### src/rtl/direction_pkg.sv
// Shared types for the direction command path: direction codes, encoder FSM
// states and the push-button to direction mapping.
package direction_pkg;

  typedef enum logic [1:0] {
    DIR_FWD   = 2'b00,
    DIR_REV   = 2'b01,
    DIR_LEFT  = 2'b10,
    DIR_RIGHT = 2'b11
  } dir_t;

  typedef enum logic [1:0] {
    ST_IDLE,
    ST_DRIVE,
    ST_TAIL,
    ST_CONFLICT
  } state_t;

  localparam int NUM_KEYS = 4;

  // Key index -> direction, packed two bits per key with key 0 in the LSBs:
  // key 0 right, key 1 left, key 2 forward, key 3 reverse.
  localparam logic [2*NUM_KEYS-1:0] KEY_DIR_MAP = {DIR_REV, DIR_FWD, DIR_LEFT, DIR_RIGHT};

  function automatic dir_t key_dir(input logic [1:0] idx);
    return dir_t'(KEY_DIR_MAP[2*idx +: 2]);
  endfunction

  // Index of the lowest pressed key; only meaningful when exactly one is pressed.
  function automatic logic [1:0] first_key(input logic [NUM_KEYS-1:0] keys);
    logic [1:0] idx;
    idx = 2'd0;
    for (int i = NUM_KEYS - 1; i >= 0; i--) begin
      if (keys[i]) idx = 2'(i);
    end
    return idx;
  endfunction

endpackage

### src/rtl/key_debouncer.sv
// One push-button: 2-flop synchroniser with inversion to active-high, a
// consecutive-stable-cycle debounce counter and a one-cycle press pulse on
// each accepted release->press transition.
module key_debouncer #(
  parameter int DEBOUNCE_CYCLES = 500000
) (
  input  logic clk,
  input  logic reset,
  input  logic key_n,
  output logic level,
  output logic press
);

  localparam int CW = (DEBOUNCE_CYCLES < 2) ? 1 : $clog2(DEBOUNCE_CYCLES + 1);
  localparam logic [CW-1:0] CNT_LAST = CW'(DEBOUNCE_CYCLES - 1);

  logic [1:0]    sync;
  logic [CW-1:0] cnt;

  // Synchronise, then accept a new level only after it has held for DEBOUNCE_CYCLES cycles.
  always_ff @(posedge clk or posedge reset) begin
    // NOTE: every register here uses non-blocking assignment so all flops
    // sample the pre-edge values; blocking would collapse the synchroniser.
    if (reset) begin
      sync  <= '0;
      cnt   <= '0;
      level <= 1'b0;
      press <= 1'b0;
    end else begin
      sync  <= {sync[0], ~key_n};
      press <= 1'b0;
      if (sync[1] == level) begin
        // Any bounce back to the accepted level restarts the count.
        cnt <= '0;
      end else if (cnt == CNT_LAST) begin
        level <= sync[1];
        press <= sync[1];
        cnt   <= '0;
      end else begin
        // Stops at CNT_LAST, so the counter can never wrap.
        cnt <= cnt + 1'b1;
      end
    end
  end

endmodule

### src/rtl/direction_cmd_encoder.sv
// Turns four active-low push-buttons into a registered {enable, direc} command
// with a change strobe and a conflict flag.
// Optional build macro DIRECTION_LATCH_EN selects latch mode: a drive holds
// after release and a second press of the same key stops it (no tail).
module direction_cmd_encoder
  import direction_pkg::*;
#(
  parameter int DEBOUNCE_CYCLES = 500000,
  parameter int HOLD_CYCLES     = 5000000
) (
  input  logic       clk,
  input  logic       reset,
  input  logic [3:0] key_n,
  output logic       enable,
  output logic [1:0] direc,
  output logic       conflict,
  output logic       changed
);

  localparam int HW = (HOLD_CYCLES < 2) ? 1 : $clog2(HOLD_CYCLES + 1);
  localparam logic [HW-1:0] HOLD_LAST = HW'(HOLD_CYCLES - 1);
  localparam logic [HW-1:0] HOLD_MAX  = HW'(HOLD_CYCLES);

  logic [NUM_KEYS-1:0] level;
  logic [NUM_KEYS-1:0] press;

  for (genvar i = 0; i < NUM_KEYS; i++) begin : g_key
    key_debouncer #(
      .DEBOUNCE_CYCLES(DEBOUNCE_CYCLES)
    ) u_key (
      .clk  (clk),
      .reset(reset),
      .key_n(key_n[i]),
      .level(level[i]),
      .press(press[i])
    );
  end

  state_t        state_q, state_d;
  dir_t          dir_q, dir_d;
  logic          enable_d, conflict_d;
  logic [HW-1:0] hold_cnt;
  logic          hold_clr;

  logic          n_none, n_one, n_multi;
  logic [1:0]    key_idx;
  dir_t          key_code;
  logic          hold_expired;

  // Classify the stable key vector: none, exactly one, or several pressed.
  always_comb begin
    // NOTE: every combinational output gets a default first so no path leaves
    // it unassigned; otherwise synthesis infers a latch.
    n_none   = (level == '0);
    n_one    = !n_none && ((level & (level - 1'b1)) == '0);
    n_multi  = !n_none && !n_one;
    key_idx  = first_key(level);
    key_code = key_dir(key_idx);
  end

  assign hold_expired = (hold_cnt == HOLD_LAST);

  // State register plus the direction it commands.
  always_ff @(posedge clk or posedge reset) begin
    if (reset) begin
      state_q <= ST_IDLE;
      dir_q   <= DIR_FWD;
    end else begin
      state_q <= state_d;
      dir_q   <= dir_d;
    end
  end

  // Next state and next direction; direction only moves while driving.
  always_comb begin
    state_d  = state_q;
    dir_d    = dir_q;
    hold_clr = 1'b0;
    case (state_q)
      ST_IDLE: begin
        // IDLE is always entered with no keys down, so a single key appears
        // together with its press pulse; requiring the pulse also keeps a key
        // still held after a latch-mode stop from restarting the drive.
        if (n_multi) begin
          state_d = ST_CONFLICT;
        end else if (n_one && press[key_idx]) begin
          state_d = ST_DRIVE;
          dir_d   = key_code;
        end
      end
      ST_DRIVE: begin
`ifdef DIRECTION_LATCH_EN
        if (n_multi) begin
          state_d = ST_CONFLICT;
        end else if (n_one && press[key_idx]) begin
          if (key_code == dir_q) state_d = ST_IDLE;
          else                   dir_d   = key_code;
        end
`else
        if (n_multi) begin
          state_d = ST_CONFLICT;
        end else if (n_one) begin
          dir_d = key_code;
        end else begin
          state_d  = ST_TAIL;
          hold_clr = 1'b1;
        end
`endif
      end
      ST_TAIL: begin
        // A key arriving in the expiry cycle takes priority over the timeout.
        if (n_multi) begin
          state_d = ST_CONFLICT;
        end else if (n_one) begin
          state_d = ST_DRIVE;
          dir_d   = key_code;
        end else if (hold_expired) begin
          state_d = ST_IDLE;
        end
      end
      ST_CONFLICT: begin
        if (n_none) state_d = ST_IDLE;
      end
      default: state_d = ST_IDLE;
    endcase
  end

  // Output decode from the next state so outputs register on the same edge.
  always_comb begin
    enable_d   = (state_d == ST_DRIVE) || (state_d == ST_TAIL);
    conflict_d = (state_d == ST_CONFLICT);
  end

  // Registered outputs; the strobe compares against the value being replaced.
  always_ff @(posedge clk or posedge reset) begin
    if (reset) begin
      enable   <= 1'b0;
      conflict <= 1'b0;
      changed  <= 1'b0;
    end else begin
      enable   <= enable_d;
      conflict <= conflict_d;
      changed  <= ({enable_d, dir_d} != {enable, dir_q});
    end
  end

  assign direc = dir_q;

  // Hold timer: cleared on entry to TAIL, counts while in TAIL, saturates.
  always_ff @(posedge clk or posedge reset) begin
    if (reset) begin
      hold_cnt <= '0;
    end else if (hold_clr) begin
      hold_cnt <= '0;
    end else if (state_q == ST_TAIL && hold_cnt != HOLD_MAX) begin
      hold_cnt <= hold_cnt + 1'b1;
    end
  end

endmodule

### config.mk
export PLATFORM = ihp-sg13g2
export DESIGN_NAME = direction_cmd_encoder
export DESIGN_NICKNAME = d
export VERILOG_FILES = /design/src/rtl/direction_pkg.sv /design/src/rtl/key_debouncer.sv /design/src/rtl/direction_cmd_encoder.sv
export SDC_FILE = /design/constraint.sdc
export NUM_CORES = 1
export LEC_CHECK = 0
export ABC_AREA = 1
export BUFFER_PORTS_ARGS = -buffer_cell sg13g2_buf_2
export CORE_MARGIN = 25
export CORE_UTILIZATION = 55
export CTS_BUF_LIST = sg13g2_buf_8
export CTS_CLUSTER_DIAMETER = 40
export DETAILED_ROUTE_END_ITERATION = 12
export GPL_ROUTABILITY_DRIVEN = 1
export HOLD_SLACK_MARGIN = 0.02
export PLACE_DENSITY = 0.86
export SKIP_CTS_REPAIR_TIMING = 1
export SLEW_MARGIN = 20
export SYNTH_ARGS = -nofsm -noshare
export SYNTH_HDL_FRONTEND = slang
export SYNTH_SLANG_ARGS = --single-unit
### constraint.sdc
create_clock -name clk -period 5.6 [get_ports clk]
set_input_delay 0.84 -clock clk [delete_from_list [all_inputs] [get_ports clk]]
set_output_delay 0.84 -clock clk [all_outputs]
set_load 0.01 [all_outputs]
==> results.py <==
metrics = {
    "drt": {
        "num_vias": 4565,
        "routed_via_density": 6.19,
        "drc": 0,
        "drt_iter0_drc": 268,
        "drtPass1Iterations": 4,
        "ant_nets": 0,
        "wl_um": 16000,
        "wl_per_cell_um": 21.8,
    },
    "setup_path": {
        "crit_cells": 11,
        "path_delay_family": "simple AND/OR/NAND/NOR gates",
        "worstPathMaxFanout": 4,
        "critPathMaxStageDelay_ps": 230,
        "start_kind": "flop",
        "worstSetupPathType": "flop to flop",
        "cp-end-kind": "flop",
        "ff2ff_path_depth": 11,
        "path_common_cell": "nor3_2",
        "required_ps": 5780,
        "critPathBufInv": 0,
        "crit_slowest_cell": "nand4_1",
        "arrival_ps": 2020,
        "worstPathCellList": "nand2_2 > nor3_2 > nand4_1 > nor3_2 > nand3_1 > nor3_2 > nand3_1 > nor3_2 > nand2_2 > nand2_2 > nor2b_2",
    },
    "sta": {
        "period_needed_ps": 1850,
        "fin_crit_sh_pct": 33.0,
        "fin_ws_ps": 3750,
        "skew_ps": 9.21,
        "relSlewSlack_pct": 87.7,
        "rsz0062_at_grt": "no",
        "drv_slew": 0,
        "timing_hold_violations_final": 0,
        "fin_tns_setup_ps": 0,
        "drv_fanout": 1,
        "tightest_slew_ps": 308,
        "setup_viol": 0,
        "fmax_mhz": 541,
    },
    "synth": {
        "synth_area_leader_cell": "dfrbpq_1",
        "synth.distinct_cells": 25,
        "synth_area_leaders": "dfrbpq_1 58%, nor2_1 8.4%, nor3_1 7.3%, inv_1 5.7%, nand2_1 4.4%",
        "syn_avg_cell_area_sq_um": 15.8,
        "ys_seq_elements": 122,
        "synthesis.area_sq_um": 10300,
        "synth_fp_nets": 661,
        "ys_warn_count": 1,
        "synth-seq-area-share_pct": 57.8,
        "synthCells": 655,
        "yosysTopAreaCellShare_pct": 57.8,
    },
    "clock_network": {
        "cts_buffers": 49,
        "ctsRootBufferMaster": "buf_8",
        "clockBufferDepth": 3,
        "clkTransAtPathRegs_ps": 20,
        "htreeDepth": 5,
        "worst_skew_pair.late_latency_ps": 300,
        "clkSinkCount": 122,
        "cts_tree": "done",
    },
    "hold_path": {
        "min_path_cells": 0,
        "hold_path.class": "flop to flop",
    },
    "floorplanning": {
        "rows": 35,
        "core_region_area_sq_um": 18000,
        "start_util_pct": 57.3,
        "top_level_ports": 11,
        "die_h_um": 187,
        "die_w_um": 187,
        "dieArea_sq_um": 35000,
        "tap_cells": 0,
    },
    "power_and_ir_drop": {
        "ir_worst_vdd_mv": 3.40,
        "leakagePower_nw": 473,
        "pwr_density_cell_nw_per_um2": 184,
        "p_clk_share_pct": 43.6,
        "pwr-share-comb_pct": 1.3,
        "finalPower_mw": 2.16,
        "switching_share_pct": 15.1,
        "switching_power_uw": 326,
        "internal_power_mw": 1.84,
        "seq_power_share_pct": 55.1,
    },
    "place": {
        "pre_cts_slack_ps": 3540,
        "hpwl_um": 11100,
        "dpl_cell_area_sq_um": 10500,
        "globalplace.congestion": 0.452,
        "io_buffers": 10,
    },
    "global_route": {
        "grt.busiest_layer": "Metal2",
        "grtUsageTotal_pct": 6.66,
        "grt_util_metal4_pct": 0,
        "globalRoutemetal3Util_pct": 9.33,
        "grt_pass1_vias": 4566,
        "antenna_found_initial": 0,
        "metal2_usage_pct": 18.3,
        "grt_pass1_wl_um": 27500,
        "grt_max_degree": 17,
        "grt-ovfl-total": 0,
    },
    "outcome": {
        "status": "complete, but fails checks",
        "violations": "fanout limit",
    },
    "cells_and_area": {
        "fin_area_sq_um": 11700,
        "fin_nets": 739,
        "drive_above_1_share_pct": 12.9,
        "area_growth_pct": 13.6,
        "antenna_cells": 0,
    },
    "flow_run": {
        "cap_violations": 0,
    },
}
registers in the layout, summed over array words and instances, names as in the netlist:
name and count:
state_q 2, g_key.u_key.press 4, g_key.u_key.cnt 76, direc 2
hold_cnt 23, g_key.u_key.sync 8, enable 1, g_key.u_key.level 4
changed 1, conflict 1
through the flow:
stage,hold WS [ps],util [%],cells
after floorplan,184,-,655
final,191,65.1,737
after detailed placement,184,58.5,682
after global placement,184,58.5,682
after CTS,191,65.1,737
after global routing,195,65.1,737
area by class of cell:
cell class | count | area (sq um)
Clock buffer | 49 | 1160
Clock inverter | 6 | 32.7
Fill cell | 821 | 6300
Inverter | 108 | 588
Multi-Input combinational cell | 416 | 3700
Sequential cell | 122 | 5980
Timing Repair Buffer | 36 | 279
logic make-up after synthesis:
logic type             synth area share, %
flip-flops                            57.8
buffers and inverters                 6.32
AND/OR/NAND/NOR                       31.4
AO/OA/AOI/OAI                         3.48
XOR/XNOR                             0.983
cells in the final DEF, fill, tap and decap left out, types with 4 or more instances in the layout:
cell type,instances
nand2_2,11
dfrbpq_1,122
buf_2,10
buf_8,49
nor2b_1,14
nor3_1,83
nand3_1,14
nand2_1,63
nor2b_2,9
buf_1,26
xor2_1,5
a21oi_1,16
nand4_1,13
nor3_2,11
nor2_1,119
nor2_2,5
inv_1,114
nor4_1,12
nand2b_1,9
and2_1,4
o21ai_1,18
Yosys cell counts (all sizes together):
master,count
a22oi,2
nand3,14
xnor2,2
inv,108
nand2,74
nor4,12
nor2,124
nor2b,23
and4,2
or4,1
nand2b,9
and2,4
a21oi,16
dfrbpq,122
nand3b,1
nand4,13
a221oi,2
buf,9
nor3,94
xor2,5
o21ai,18
metal layers:
metal	vias up	wire length (um)
Metal1	2369	-
Metal2	2086	9210
Metal3	108	6240
Metal4	2	567
Metal5	-	22
final timing paths:
kind	slack, ps	end	start
min in group asynchronous	850	g_key[3].u_key.cnt[4]	reset
max in group asynchronous	3840	g_key[1].u_key.cnt[14]	reset
setup reg to reg	3750	g_key[0].u_key.cnt[18]	g_key[0].u_key.cnt[0]
hold reg to reg	190	g_key[1].u_key.sync[1]	g_key[1].u_key.sync[0]
hold / removal	190	g_key[1].u_key.sync[1]	g_key[1].u_key.sync[0]
setup / recovery	3750	g_key[0].u_key.cnt[18]	g_key[0].u_key.cnt[0]
power by group through the flow:
stage	Sequential, mW	Combinational (mW)	Clock, mW
3_5_place_dp	1.20	0.0277	0
2_1_floorplan	1.20	0.0182	0
4_1_cts	1.19	0.0282	0.950
6_report	1.19	0.0280	0.944
5_1_grt	1.19	0.0316	0.995
3_3_place_gp	1.20	0.0266	0
Power figures use the tool's default switching activity.
